$ cat config.mk
export PLATFORM = asap7
export DESIGN_NAME = int_ctrl
export DESIGN_NICKNAME = d
export VERILOG_FILES = /design/src/rtl/int_ctrl_pkg.sv /design/src/rtl/int_ctrl_irq_edge_latch.sv /design/src/rtl/int_ctrl.sv
export SDC_FILE = /design/constraint.sdc
export NUM_CORES = 1
export LEC_CHECK = 0
export BUFFER_PORTS_ARGS = -buffer_cell BUFx2_ASAP7_75t_R
export CAP_MARGIN = 20
export CORE_MARGIN = 3
export CORE_UTILIZATION = 40
export CORNER = TC
export DETAILED_ROUTE_END_ITERATION = 10
export PLACE_DENSITY = 0.77
export SYNTH_ARGS = -nofsm -noshare
export SYNTH_HDL_FRONTEND = slang
export SYNTH_SLANG_ARGS = --single-unit
$ cat constraint.sdc
# times in ps, capacitances in fF
create_clock -name clk -period 250 [get_ports clk]
set_input_delay 37.5 -clock clk [delete_from_list [all_inputs] [get_ports clk]]
set_output_delay 37.5 -clock clk [all_outputs]
set_load 5 [all_outputs]
$ cat src/rtl/int_ctrl_pkg.sv
// Shared CP0 definitions for the interrupt sequencer: register numbers,
// FSM state encodings, default handler vectors and the priority pick.
package int_ctrl_pkg;

   localparam logic [4:0] CP0_EPC     = 5'h0e;
   localparam logic [4:0] CP0_DISABLE = 5'h16;
   localparam logic [4:0] CP0_MASK    = 5'h17;
   localparam logic [4:0] CP0_PENDING = 5'h18;
   localparam logic [4:0] CP0_CNT0    = 5'h19;
   localparam logic [4:0] CP0_CNT1    = 5'h1a;
   localparam logic [4:0] CP0_CNT2    = 5'h1b;

   localparam logic [1:0] ST_IDLE    = 2'd0;
   localparam logic [1:0] ST_DEFER   = 2'd1;
   localparam logic [1:0] ST_SERVICE = 2'd2;

   localparam logic [31:0] VEC0_DEF = 32'h0000_0800;
   localparam logic [31:0] VEC1_DEF = 32'h0000_0600;
   localparam logic [31:0] VEC2_DEF = 32'h0000_0400;

   // Highest-numbered eligible line wins; returns 0 when nothing is eligible.
   function automatic logic [1:0] irq_select(input logic [2:0] eligible);
      if (eligible[2])
         return 2'd2;
      else if (eligible[1])
         return 2'd1;
      else
         return 2'd0;
   endfunction

endpackage

$ cat src/rtl/int_ctrl_irq_edge_latch.sv
// Rising-edge detector with a sticky pending bit per request line.
// A new edge in the same cycle as a clear keeps the bit set.
module irq_edge_latch #(
   parameter int W = 3
) (
   input  logic         clk,
   input  logic         rst,
   input  logic [W-1:0] irq_in,
   input  logic [W-1:0] clr,
   output logic [W-1:0] pending
);

   logic [W-1:0] irq_prev;

   // Remember last sample and accumulate new rising edges.
   always_ff @(posedge clk) begin
      if (rst) begin
         irq_prev <= '0;
         pending  <= '0;
      end else begin
         irq_prev <= irq_in;
         pending  <= (pending & ~clr) | (irq_in & ~irq_prev);
      end
   end

endmodule

$ cat src/rtl/int_ctrl.sv
// Interrupt sequencer and CP0 register file for the 5-stage pipeline.
// Optional build macro INT_STATS_EN adds per-line 16-bit take counters
// at CP0 0x19..0x1b (mtc0 to one of them clears it).
//
// state      | meaning
// -----------+-----------------------------------------------------
// ST_IDLE    | nothing eligible, or the take cycle is being chosen
// ST_DEFER   | eligible request waiting for an unblocked ID slot
// ST_SERVICE | handler running, left on an accepted eret
module int_ctrl
   import int_ctrl_pkg::*;
#(
   parameter logic [31:0] VEC0 = VEC0_DEF,
   parameter logic [31:0] VEC1 = VEC1_DEF,
   parameter logic [31:0] VEC2 = VEC2_DEF
) (
   input  logic        clk,
   input  logic        rst,
   input  logic [2:0]  irq_in,
   input  logic        pause_id,
   input  logic        pc_change_id,
   input  logic [31:0] pc_next_id,
   input  logic        ctr_eret_id,
   input  logic        ctr_mtc0_id,
   input  logic [4:0]  cp0_addr,
   input  logic [31:0] cp0_wdata,
   output logic [31:0] cp0_rdata,
   output logic        take_int,
   output logic        pc_redirect,
   output logic [31:0] pc_target,
   output logic [31:0] epc,
   output logic        int_disable,
   output logic [2:0]  int_mask,
   output logic [2:0]  int_pending
);

   logic [1:0]  state, state_nxt;
   logic [2:0]  eligible, clr;
   logic [1:0]  sel;
   logic        blocked, eret_ok, mtc0_ok, take;
   logic [31:0] vec_sel;

   irq_edge_latch #(.W(3)) u_edge_latch (
      .clk     (clk),
      .rst     (rst),
      .irq_in  (irq_in),
      .clr     (clr),
      .pending (int_pending)
   );

   // Take decision and redirect; an accepted eret always beats a take.
   always_comb begin
      eligible = int_pending & int_mask & {3{~int_disable}};
      sel      = irq_select(eligible);
      blocked  = pause_id | pc_change_id | ctr_eret_id;
      eret_ok  = ctr_eret_id & ~pause_id;
      mtc0_ok  = ctr_mtc0_id & ~pause_id;
      take     = ~rst & (eligible != 3'b000) & ~blocked & ~eret_ok;
      clr      = take ? (3'b001 << sel) : 3'b000;
      case (sel)
         2'd2:    vec_sel = VEC2;
         2'd1:    vec_sel = VEC1;
         default: vec_sel = VEC0;
      endcase
      take_int    = take;
      pc_redirect = ~rst & (take | eret_ok);
      pc_target   = '0;
      if (!rst) begin
         if (eret_ok)
            pc_target = epc;
         else if (take)
            pc_target = vec_sel;
      end
   end

   // Sequencer next state.
   always_comb begin
      state_nxt = state;
      if (take) begin
         state_nxt = ST_SERVICE;
      end else begin
         case (state)
            ST_SERVICE: if (eret_ok) state_nxt = ST_IDLE;
            default:    state_nxt = (eligible != 3'b000) ? ST_DEFER : ST_IDLE;
         endcase
      end
   end

   // State and CP0 registers; take updates override a same-cycle mtc0.
   always_ff @(posedge clk) begin
      if (rst) begin
         state       <= ST_IDLE;
         epc         <= '0;
         int_disable <= 1'b0;
         int_mask    <= 3'b000;
      end else begin
         state <= state_nxt;
         if (take)
            epc <= pc_next_id;
         else if (mtc0_ok && cp0_addr == CP0_EPC)
            epc <= cp0_wdata;
         if (take)
            int_disable <= 1'b1;
         else if (eret_ok)
            int_disable <= 1'b0;
         else if (mtc0_ok && cp0_addr == CP0_DISABLE)
            int_disable <= cp0_wdata[0];
         if (mtc0_ok && cp0_addr == CP0_MASK)
            int_mask <= cp0_wdata[2:0];
      end
   end

`ifdef INT_STATS_EN
   logic [15:0] irq_cnt [3];

   // Per-line take counters; a take of the same line beats an mtc0 clear.
   always_ff @(posedge clk) begin
      if (rst) begin
         for (int i = 0; i < 3; i++) irq_cnt[i] <= '0;
      end else begin
         for (int i = 0; i < 3; i++) begin
            if (take && sel == 2'(i))
               irq_cnt[i] <= irq_cnt[i] + 16'd1;
            else if (mtc0_ok && cp0_addr == CP0_CNT0 + 5'(i))
               irq_cnt[i] <= '0;
         end
      end
   end
`endif

   // mfc0 read mux.
   always_comb begin
      cp0_rdata = '0;
      case (cp0_addr)
         CP0_EPC:     cp0_rdata = epc;
         CP0_DISABLE: cp0_rdata = {31'b0, int_disable};
         CP0_MASK:    cp0_rdata = {29'b0, int_mask};
         CP0_PENDING: cp0_rdata = {29'b0, int_pending};
`ifdef INT_STATS_EN
         CP0_CNT0:    cp0_rdata = {16'b0, irq_cnt[0]};
         CP0_CNT1:    cp0_rdata = {16'b0, irq_cnt[1]};
         CP0_CNT2:    cp0_rdata = {16'b0, irq_cnt[2]};
`endif
         default:     cp0_rdata = '0;
      endcase
   end

endmodule
After elaboration in Yosys (flattened, before gate mapping)
Cells that the tools add are included.
{"block": "word_totals", "n_memories": 0, "register_bits": 42, "latchBits": 0, "elab_cells": 52, "ram_bits": 0, "romBits": 0}
{"block": "classes", "magnitude_cmp": 0, "addsub": 0, "n_shift": 1, "n_reduce_logical": 6, "bitwise_logic": 21, "div_mod_pow": 0, "n_mux": 13, "n_eq_ne": 6, "multipliers": 0}
{"operator": "$mux 32", "n": 5}
{"operator": "$pmux 32 s4", "n": 1}
{"operator": "$pmux 12 s2", "n": 1}
{"operator": "$eq 5x5->1 const B", "n": 3}
{"operator": "$and 3x3->3", "n": 4}
{"operator": "$and 1x1->1", "n": 6}
{"operator": "$not 3->3", "n": 2}
{"operator": "$reduce_bool 3->1", "n": 2}
{"operator": "$eq 5x4->1 const B", "n": 1}
{"operator": "$not 1->1", "n": 5}
{"operator": "$mux 1", "n": 4}
{"operator": "$logic_and 1x1->1", "n": 3}
{"operator": "$mux 3", "n": 1}
{"operator": "$or 1x1->1", "n": 3}
{"operator": "$or 3x3->3", "n": 1}
{"operator": "$shl 1x2->3 const A", "n": 1}
{"operator": "$eq 2x1->1 const B", "n": 1}
{"operator": "$eq 2x2->1 const B", "n": 1}
{"operator": "$mux 2", "n": 1}
{"operator": "$reduce_bool 2->1", "n": 1}

Logic depth before layout (Yosys ltp)
Gate-level depths: netlist of run 1.
{"block": "depth", "ltp_word": 10, "ltp_mapped": 6, "depth_no_buf": 5}

Modules after synthesis
Synthesis of run 1 repeated with hierarchy kept, for this count alone.
{"block": "hier_totals", "hier_cells": 330, "area_unflattened_um2": 39.628}
{"module": "int_ctrl", "cells_per_inst": 308, "instances": 1, "seq_area_each_um2": 10.498, "area_each_um2": 36.537}
{"module": "irq_edge_latch", "cells_per_inst": 22, "instances": 1, "seq_area_each_um2": 1.750, "area_each_um2": 3.091}

Worst setup path before layout of run 1
Ideal clock, no wire load.
{"block": "synth_timing", "path_type": "flip-flop to output port", "start": "register int_disable", "end": "output pc_redirect", "n_path_buf": 1, "t_required_ps": 212.5, "stages_incl_launch_ff": 6, "setup_slack_ps": -20.9, "arrival_ps": 233.4, "cell_sequence": "DFFHQNx1 -> INVx1 -> AO211x2 -> INVx4 -> BUFx6f -> OA21x2"}
{"block": "synth_between", "elab_chain_cells": 8}
{"element": "start, declared", "line": "int_ctrl.sv:32", "text": "output logic int_disable,"}
{"element": "start signal, assigned", "line": "int_ctrl.sv:107", "text": "int_disable <= cp0_wdata[0];"}
{"element": "$not 1->1", "line": "int_ctrl.sv:53", "text": "eligible = int_pending & int_mask & {3{~int_disable}};"}
{"element": "$and 3x3->3", "line": "int_ctrl.sv:53"}
{"element": "$reduce_bool 3->1", "line": "int_ctrl.sv:58", "text": "take = ~rst & (eligible != 3'b000) & ~blocked & ~eret_ok;"}
{"element": "$and 1x1->1 (3 in series)", "line": "int_ctrl.sv:58"}
{"element": "net take_int", "line": "int_ctrl.sv:28", "text": "output logic take_int,"}
{"element": "$or 1x1->1", "line": "int_ctrl.sv:66", "text": "pc_redirect = ~rst & (take | eret_ok);"}
{"element": "$and 1x1->1", "line": "int_ctrl.sv:66"}
{"element": "end, declared", "line": "int_ctrl.sv:29", "text": "output logic pc_redirect,"}
The timed path passes the listed nets, and every way through them passes these cells.

Worst setup path after layout of run 1
{"block": "layout_timing", "start": "register u_edge_latch.pending[1]", "end": "output pc_target[11]"}
{"block": "layout_between", "elab_chain_cells": 9, "word_cells_on_any_way": 14, "classes_between": "eq/ne: 2; mux: 6; bitwise: 5; reduce/logical: 1"}
{"element": "start, declared", "line": "int_ctrl_irq_edge_latch.sv:10", "text": "output logic [W-1:0] pending"}
{"element": "start signal, assigned", "line": "int_ctrl_irq_edge_latch.sv:22", "text": "pending <= (pending & ~clr) | (irq_in & ~irq_prev);"}
{"element": "$and 3x3->3 (*) (2 in series)", "line": "int_ctrl.sv:53"}
{"element": "$mux 1 or $reduce_bool 3->1 (tied branches)", "line": "int_ctrl_pkg.sv:25, int_ctrl.sv:58"}
{"element": "$mux 2 or $and 1x1->1 (tied branches)", "line": "int_ctrl_pkg.sv:23, int_ctrl.sv:58"}
{"element": "$eq 2x1->1, or another cell as far along", "line": "int_ctrl.sv:60", "text": "case (sel)"}
{"element": "$pmux 12 s2 or $and 1x1->1 (tied branches)", "line": "int_ctrl.sv:60, int_ctrl.sv:58"}
{"element": "$mux 32 (*)", "line": "int_ctrl.sv:71", "text": "else if (take)"}
{"element": "$mux 32 (*)", "line": "int_ctrl.sv:69", "text": "if (eret_ok)"}
{"element": "$mux 32 (*)", "line": "int_ctrl.sv:68", "text": "if (!rst) begin"}
{"element": "end, declared", "line": "int_ctrl.sv:30", "text": "output logic [31:0] pc_target,"}
Every way passes the cells marked *; elsewhere a longest branch is shown, timed or not.

==> flow_metrics.py, run 1 <==
metrics = {
    "floorplanning": {
        "dieArea_sq_um": 270,
        "die_y_microns": 16.4,
        "start_util": 0.419,
        "ios": 183,
        "die_w_microns": 16.4,
        "rows": 37,
        "core_region_area_sq_um": 104,
    },
    "clock_network": {
        "htree_num_levels": 2,
        "cts_buffers": 5,
        "cts_tree": "done",
        "clock-root-buffer": "BUFx2",
        "insertion_delay_ps": 57,
        "clkSinkCount": 42,
        "path_clk_slew_ps": 39,
        "cts.path.max_buffers": 2,
    },
    "critical_path": {
        "criticalPathCategory": "flip-flop to primary output",
        "path_max_fanout": 3,
        "max_stage_delay_ps": 64,
        "path_buf_inv": 2,
        "r2r-start": "u_edge_latch.pending[1]",
        "slowest_stage": "DFFHQNx1",
        "reg2reg_to": "epc[15]",
        "reg2reg_depth": 6,
        "crit_required_ps": 213,
        "start_kind": "flip-flop",
        "critical_path_depth": 5,
        "startpoint": "u_edge_latch.pending[1]",
        "path_delay_family": "compound AO/OA/AOI/OAI gates",
        "crit_arrival_ps": 251,
        "r2r_slack_ps": 3,
        "crit_end": "pc_target[11]",
        "crit_chain": "OA22x2 -> AO211x2 -> INVx4 -> AO32x1 -> BUFx3",
        "endpoint_kind": "primary output",
    },
    "synth": {
        "synth_most_common_cell": "OA21x2",
        "yosysTopAreaCellShare": 0.281,
        "synth_common_cells": "OA21x2, INVx1, DFFHQNx1",
        "ys_seq_area_frac": 0.281,
        "ys_ff_latch": 42,
        "synth_fp_nets": 429,
        "synth_area_per_cell_sq_um": 0.124,
        "syn_area_sq_um": 43.7,
        "synth-main-ff-cell": "DFFHQNx1",
        "synth_top_area_cell": "DFFHQNx1",
        "synth_warnings": 1,
        "ys_types": 31,
        "synth_cells": 351,
        "async_flop_share": 0,
        "ys_top_cells_by_area": "DFFHQNx1, OA31x2, OA21x2",
    },
    "worst_hold_path": {
        "holdCritPathClass": "input pin to flip-flop",
    },
    "routing": {
        "first_iter_violations": 88,
        "dr.pass1.iters": 4,
        "remaining_drc_errors": 0,
        "viasPerCell": 6.75,
        "wl_microns": 1720,
        "postRouteAntennaNets": 0,
        "detail_route.wl_per_cell_microns": 2.73,
        "vias": 4259,
    },
    "timing": {
        "tns_ps": -149,
        "rsz0062_at_grt": "yes",
        "setup_violations": 8,
        "setup_ws_ps": -38.2,
        "period_share": 1.15,
        "worst_slew_pin_slew_ps": 68.9,
        "slew_headroom": 0.785,
        "fin_skew_ps": 5.80,
        "fin_crit_ps": 288,
        "hold-worst-slack_ps": 2.34,
        "hold_viol": 0,
        "slew_viol_final": 0,
        "fmax_mhz": 3470,
    },
    "layout": {
        "syn2layout_area_growth_pct": 45.8,
        "drive_above_1_share": 0.691,
        "finalNonFillerCells": 631,
        "diodes": 0,
        "nNetsFinal": 634,
        "final_area_sq_um": 63.6,
    },
    "place": {
        "dp_hpwl_microns": 1390,
        "place_congestion": 0.532,
        "dp.cells": 606,
        "place_area_sq_um": 59.8,
        "place_ws_ps": -3.10,
        "io_buffers": 182,
    },
    "global_routing": {
        "grt_overflow": 0,
        "grt_max_degree": 34,
        "grt_use_total": 0.0713,
        "grt_pass1_wl_microns": 2380,
        "grt_pass1_vias": 4131,
    },
    "run_status": {
        "violations": "negative setup slack",
        "status": "finished with violations",
    },
    "pwr": {
        "cellPowerDensity_mw_per_mm2": 6230,
        "p_leak_nw": 72.5,
        "vdd_ir_drop_max_uv": 2650,
    },
    "run": {
        "cap_viol_max_count": 0,
    },
}
==> registers in the layout, summed over array words and instances (netlist names) <==
signal,count
int_mask,3
int_disable,1
u_edge_latch.pending,3
u_edge_latch.irq_prev,3
epc,32
==> logic make-up (layout without fill, tap and decap cells) <==
group / count (synthesis) / in the layout / share of synthesized area
compound gates: 118 / 118 / 0.380
simple gates: 115 / 115 / 0.234
buf+inv: 76 / 282 / 0.106
flops: 42 / 42 / 0.281
==> power by group <==
part / internal [W] / total, W / leakage [nW] / switching, W
Clock: 0.0000482 / 0.000114 / 0.853 / 0.0000660
Combinational: 0.0000423 / 0.0000807 / 62.4 / 0.0000383
Sequential: 0.000200 / 0.000202 / 9.24 / 0.00000162
==> metrics by stage <==
stage	total power (W)	util
after floorplan	0.000250	-
after global placement	0.000286	0.574
after detailed placement	0.000287	0.574
after CTS	0.000397	0.598
after global routing	0.000407	0.611
final	0.000397	0.611
==> placed cells by master (no fill, tap or decap), drive strengths merged, types with 3 or more instances in the layout <==
| cell type | instances |
|---|---|
| OA211 | 3 |
| NOR2 | 31 |
| OR4 | 3 |
| DFFHQN | 42 |
| OA31 | 32 |
| AND3 | 30 |
| AO21 | 6 |
| OA21 | 61 |
| NAND2 | 5 |
| BUF | 235 |
| AND2 | 37 |
| INV | 47 |
| AO32 | 3 |
==> area by class of cell <==
cell class / instances / area (sq um)
inverter: 47 / 2.19
timing repair buffer: 227 / 19.4
multi-input combinational: 233 / 26.8
fill: 556 / 40.5
clock buffer: 8 / 0.758
tap: 74 / 2.16
sequential: 42 / 12.2
==> routing by layer <==
metal | wire, microns | up-vias | share of wire | track usage
M1 | - | 1613 | - | -
M2 | 497 | 2174 | 0.29 | 0.120
M3 | 721 | 348 | 0.42 | 0.132
M4 | 292 | 124 | 0.17 | 0.0515
M5 | 211 | 0 | 0.12 | 0.0510
M6 | 0 | 0 | 0 | 0
M7 | 0 | - | 0 | 0
==> repair_timing <==
item,in CTS,in global routing
gates cloned,0,3
setup buffers,9,2
pin swaps,6,6
setup endpoints to repair,7,82
hold endpoints to repair,4,1
resized for setup,23,27
hold buffers,3,1
==> worst register-to-register path, delay by kind of cell, from the launching register on <==
family | cells | stage delay, ps
DFF | 1 | 64
AOI/OAI and AO/OA | 4 | 124
buffers and inverters | 2 | 47
==> worst min path at each step <==
stage	from	end	slack, ps	cells after the start
floorplan	rst	int_disable	32	1
global placement	u_edge_latch.irq_prev[1]	u_edge_latch.pending[1]	53	1
detailed placement	u_edge_latch.irq_prev[2]	u_edge_latch.pending[2]	53	1
CTS	rst	int_disable	1	3
global route	rst	u_edge_latch.pending[0]	0.5	3
finish	rst	u_edge_latch.pending[0]	2	3
Note: power is estimated with default switching activity, not from simulation.
==> run 2: changes to the inputs <==
ABC_AREA = 1   (was unset)
CAP_MARGIN = 25   (was 20)
CORE_UTILIZATION = 30   (was 40)
PLACE_DENSITY = 0.61   (was 0.77)
==> run 2 against run 1 <==
Non-clock buffer count increased by 17. Routed wire length up 12%. The flow still finishes with violations (negative setup slack). Critical endpoint unchanged. Clock-buffer cell count down 1. Global-route usage shrank 1.0 points. Register-to-register slack worse by 10 ps. Utilization fell by 17 points. Synthesized cell count is 31% higher.
==> flow_metrics.py, run 2 <==
metrics = {
    "run_status": {
        "status": "finished with violations",
        "violations": "negative setup slack",
    },
    "clock_network": {
        "clock-root-buffer": "BUFx4",
        "clkSinkCount": 42,
        "cts.path.max_buffers": 2,
        "cts_tree": "done",
        "cts_buffers": 5,
        "path_clk_slew_ps": 26,
        "htree_num_levels": 2,
        "insertion_delay_ps": 57,
    },
    "synth": {
        "async_flop_share": 0,
        "synth_fp_nets": 539,
        "ys_top_cells_by_area": "DFFHQNx1, OAI21x1, NAND3x1",
        "ys_ff_latch": 42,
        "synth_common_cells": "INVx1, OAI21x1, AND3x1",
        "ys_types": 26,
        "yosysTopAreaCellShare": 0.237,
        "ys_seq_area_frac": 0.237,
        "synth_top_area_cell": "DFFHQNx1",
        "synth_cells": 461,
        "synth-main-ff-cell": "DFFHQNx1",
        "syn_area_sq_um": 51.8,
        "synth_area_per_cell_sq_um": 0.112,
        "synth_most_common_cell": "INVx1",
        "synth_warnings": 1,
    },
    "timing": {
        "slew_viol_final": 0,
        "slew_headroom": 0.450,
        "worst_slew_pin_slew_ps": 176,
        "setup_ws_ps": -42.5,
        "fmax_mhz": 3420,
        "fin_skew_ps": 3.14,
        "period_share": 1.17,
        "setup_violations": 37,
        "rsz0062_at_grt": "yes",
        "fin_crit_ps": 292,
        "tns_ps": -301,
        "hold_viol": 0,
    },
    "place": {
        "dp.cells": 737,
        "place_congestion": 0.558,
        "dp_hpwl_microns": 1620,
        "io_buffers": 182,
    },
    "floorplanning": {
        "die_y_microns": 19.1,
        "die_w_microns": 19.1,
        "rows": 47,
        "core_region_area_sq_um": 166,
        "start_util": 0.312,
        "dieArea_sq_um": 366,
        "ios": 183,
    },
    "worst_hold_path": {
        "min_path_cells": 5,
        "holdCritPathClass": "input pin to flip-flop",
    },
    "routing": {
        "first_iter_violations": 109,
        "top_layer": "M5",
        "postRouteAntennaNets": 0,
        "route.m4.wl_microns": 290,
        "drt-m2-wl_microns": 684,
        "vias": 4924,
        "remaining_drc_errors": 0,
        "dr.pass1.iters": 4,
        "route.m3.wl_microns": 783,
        "detail_route.wl_per_cell_microns": 2.54,
        "viasPerCell": 6.45,
        "wl_microns": 1940,
    },
    "pwr": {
        "vdd_ir_drop_max_uv": 2020,
        "p_comb_frac": 0.206,
        "switching_share": 0.292,
        "seqPwrFrac": 0.485,
        "power_switching_w": 0.000122,
        "finalPower_w": 0.000417,
        "cellPowerDensity_mw_per_mm2": 5660,
        "pwr-share-clk": 0.309,
        "p_int_w": 0.000295,
        "p_leak_nw": 85.7,
    },
    "global_routing": {
        "grt_pass1_wl_microns": 2780,
        "grt_overflow": 0,
        "grt_pass1_vias": 4746,
        "grt_use_total": 0.0610,
        "grt_max_degree": 42,
    },
    "layout": {
        "nNetsFinal": 746,
        "multi_input_area_sq_um": 32.5,
        "largest_reg_flops": 32,
        "final_cell_mix": "BUFx2, INVx1, OAI21x1",
        "final_common_cell": "BUFx2",
        "seqCellArea_sq_um": 12.2,
        "finalNonFillerCells": 763,
        "nFillCells": 896,
        "diodes": 0,
        "syn2layout_area_growth_pct": 42.2,
        "top_register": "epc",
        "drive_above_1_share": 0.414,
    },
    "critical_path": {
        "start_kind": "flip-flop",
        "criticalPathCategory": "flip-flop to primary output",
        "crit_arrival_ps": 255,
        "path_max_fanout": 5,
        "reg2reg_depth": 10,
        "endpoint_kind": "primary output",
        "crit_required_ps": 213,
    },
    "run": {
        "cap_viol_max_count": 0,
    },
}
run 2: changes by cell type after synthesis, sizes merged, moves of 7 or more:
cell	previous run	this run
BUF	29	44
AND4	2	29
INV	47	85
OAI21	1	66
NAND3	0	35
AND3	30	62
NOR2	31	16
NAND2	5	12
AOI21	2	41
OA31	32	0
OA21	61	2
AND2	37	8
run 2: what timing repair did:
action                     CTS  global route
hold buffers                 3             0
setup endpoints to repair   29            42
setup buffers               12             2
pin swaps                   23            22
gates cloned                 1             1
resized for setup           35            14
hold endpoints to repair     3             0
run 2: worst paths after layout:
check	start	slack (ps)	endpoint
max	int_disable	-42	pc_target[11]
min	pc_next_id[12]	10	epc[12]
max reg2reg	u_edge_latch.pending[1]	-7	epc[20]
min reg2reg	u_edge_latch.irq_prev[2]	55	u_edge_latch.pending[2]
run 2: through the flow:
| stage | hold WS [ps] | instance area, sq um | worst slack [ps] | util |
|---|---|---|---|---|
| 2_1_floorplan | 45.5 | 52.6 | -30.4 | - |
| 3_3_place_gp | 55.3 | 69.4 | 3.08 | 0.419 |
| 6_report | 9.69 | 73.6 | -42.5 | 0.444 |
| 5_1_grt | 8.51 | 73.6 | -52.3 | 0.444 |
| 4_1_cts | 8.61 | 73.0 | -47.5 | 0.440 |
| 3_5_place_dp | 55.1 | 69.4 | 0.0696 | 0.419 |
run 2: power by group through the flow:
stage,registers [W],clock network [W],logic (W)
after floorplan,0.000211,0,0.0000487
after global placement,0.000211,0,0.0000816
after detailed placement,0.000211,0,0.0000826
after CTS,0.000202,0.000130,0.0000860
after global routing,0.000202,0.000136,0.0000900
final,0.000202,0.000129,0.0000861
run 2: kinds of logic (layout without fill, tap and decap cells):
| kind of cell | count (synthesis) | count (layout) | share of synthesized area |
|---|---|---|---|
| AOI/OAI and AO/OA | 122 | 122 | 0.271 |
| buffers and inverters | 129 | 337 | 0.142 |
| DFF | 42 | 42 | 0.237 |
| and+or+nand+nor | 168 | 168 | 0.350 |
run 2: layer usage:
layer,GRT usage,vias to the layer above
M7,0,-
M5,0.0326,0
M2,0.123,2548
M3,0.105,316
M1,-,1954
M4,0.0414,106
M6,0,0
run 2: layout make-up:
type	count	share of cell area
inverter	85	0.0521
tap	94	0.0372
sequential	42	0.166
timing repair buffer	244	0.292
clock inverter	1	0.00139
clock buffer	7	0.0107
multi-input combinational	290	0.441
run 2: worst max-delay path: stages (launching register included):
cell,delay (ps)
DFFHQNx1,56
BUFx6f,26
NAND3x2,22
NAND2x1,16
OA21x2,27
AOI211x1,19
BUFx3,29
==> run 3: changes to the inputs <==
SETUP_SLACK_MARGIN = 15.0   (was unset)
==> run 3 against run 2 <==
The flow still finishes with violations (negative setup slack). Worst hold slack worse by 0.11 ps. Die area unchanged. Final cell count is 1.2% higher. Combinational power grew 3.5%. Non-clock buffer count is 9 higher. Register-to-register slack got worse by 7 ps. Setup slack better by 0.13 ps. Power is 0.85% higher. Largest power group unchanged. Via count grew 2.9%. Utilization up 1.4 points. Fmax about the same.
==> flow_metrics.py, run 3 (synthesis gave the netlist of run 2 again) <==
metrics = {
    "run_status": {
        "status": "finished with violations",
        "violations": "negative setup slack",
    },
    "timing": {
        "rsz0062_at_grt": "yes",
        "fmax_mhz": 3420,
        "period_share": 1.17,
        "fin_crit_ps": 292,
        "slew_viol_final": 0,
        "tns_ps": -472,
        "setup_ws_ps": -42.3,
        "slew_headroom": 0.413,
        "setup_violations": 39,
        "worst_slew_pin_slew_ps": 188,
        "hold_viol": 0,
        "fin_skew_ps": 3.01,
    },
    "run": {
        "cap_viol_max_count": 0,
    },
    "layout": {
        "top_register": "epc",
        "drive_above_1_share": 0.460,
        "syn2layout_area_growth_pct": 46.8,
        "final_common_cell": "BUFx2",
        "largest_reg_flops": 32,
        "final_cell_mix": "BUFx2, OAI21x1, AND3x1",
        "diodes": 0,
        "nNetsFinal": 755,
    },
    "place": {
        "dp_hpwl_microns": 1620,
        "place_ws_ps": 0.0696,
        "place_congestion": 0.558,
        "io_buffers": 182,
    },
    "routing": {
        "vias": 5068,
        "remaining_drc_errors": 0,
        "detail_route.wl_per_cell_microns": 2.57,
        "wl_microns": 1990,
        "dr.pass1.iters": 4,
        "postRouteAntennaNets": 0,
        "viasPerCell": 6.56,
        "first_iter_violations": 91,
    },
    "clock_network": {
        "clkSinkCount": 42,
        "cts.path.max_buffers": 2,
        "cts_tree": "done",
        "path_clk_slew_ps": 26,
        "htree_num_levels": 2,
        "insertion_delay_ps": 57,
        "cts_buffers": 5,
        "clock-root-buffer": "BUFx4",
    },
    "global_routing": {
        "grt_overflow": 0,
        "grt_pass1_vias": 4731,
        "grt_max_degree": 42,
        "grt_use_total": 0.0611,
        "grt_pass1_wl_microns": 2780,
    },
    "floorplanning": {
        "dieArea_sq_um": 366,
        "die_w_microns": 19.1,
        "die_y_microns": 19.1,
        "core_region_area_sq_um": 166,
        "rows": 47,
        "start_util": 0.312,
        "ios": 183,
    },
    "critical_path": {
        "start_kind": "flip-flop",
        "crit_arrival_ps": 255,
        "path_buf_inv": 2,
        "slowest_stage": "DFFHQNx1",
        "path_delay_family": "flip-flops",
        "criticalPathCategory": "flip-flop to primary output",
        "endpoint_kind": "primary output",
        "path_max_fanout": 5,
        "max_stage_delay_ps": 56,
        "crit_required_ps": 213,
        "crit_chain": "BUFx6f -> NAND3x2 -> NAND2x1 -> OA21x2 -> AOI211x1 -> BUFx3",
    },
    "pwr": {
        "p_leak_nw": 92.3,
        "vdd_ir_drop_max_uv": 2030,
        "cellPowerDensity_mw_per_mm2": 5530,
    },
    "worst_hold_path": {
        "holdCritPathClass": "input pin to flip-flop",
    },
}
## run 3: worst paths after layout
kind / start / end / slack [ps] / depth (start not counted)
max: int_disable / pc_target[11] / -42 / 6
min: pc_next_id[4] / epc[4] / 10 / 5
max reg2reg: u_edge_latch.pending[1] / epc[26] / -14 / 10
min reg2reg: u_edge_latch.irq_prev[2] / u_edge_latch.pending[2] / 55 / 1
## run 3: area by class of cell
cell class,instances,area (sq um)
Fill cell,883,89.8
Multi-Input combinational cell,290,32.6
Inverter,85,4.18
Sequential cell,42,12.2
Clock inverter,1,0.102
Clock buffer,7,0.787
Tap cell,94,2.74
Timing Repair Buffer,253,23.3
## run 3: worst reg2reg max path, stage delays in order (launching register included)
cell and delay (ps):
DFFHQNx1 62, NOR2x1 21, NAND2x2 19, BUFx3 20, AOI21x1 11, BUFx3 23
BUFx12f 22, BUFx12f 22, OAI21x1 18, OAI21x1 19, AOI21x1 14
## run 3: where the power goes
part	total [W]	switching, W	internal (W)
registers	0.000202	0.00000169	0.000201
logic	0.0000891	0.0000522	0.0000368
clock network	0.000129	0.0000696	0.0000595
## run 3: stage by stage
step	instances	power [W]	instance area, sq um	hold slack [ps]	utilization
after floorplan	461	0.000260	52.6	45.5	-
after global placement	737	0.000293	69.4	55.3	0.419
after detailed placement	737	0.000294	69.4	55.1	0.419
after CTS	762	0.000420	73.7	8.61	0.445
after global routing	772	0.000431	76.0	8.51	0.458
final	772	0.000421	76.0	9.58	0.458
## run 3: layer usage
| metal | GRT usage | vias to the layer above | routed length (microns) |
|---|---|---|---|
| M7 | 0 | - | 0 |
| M2 | 0.123 | 2642 | 709 |
| M6 | 0 | 0 | 0 |
| M5 | 0.0326 | 0 | 177 |
| M4 | 0.0414 | 108 | 293 |
| M1 | - | 1972 | - |
| M3 | 0.105 | 346 | 807 |
## run 3: timing repair
action	4_1_cts	5_1_grt
pin swaps	22	8
gates resized for setup	54	40
hold endpoints to repair	3	0
hold buffers	3	0
setup endpoints to repair	71	91
gates cloned	1	4
setup buffers	13	6
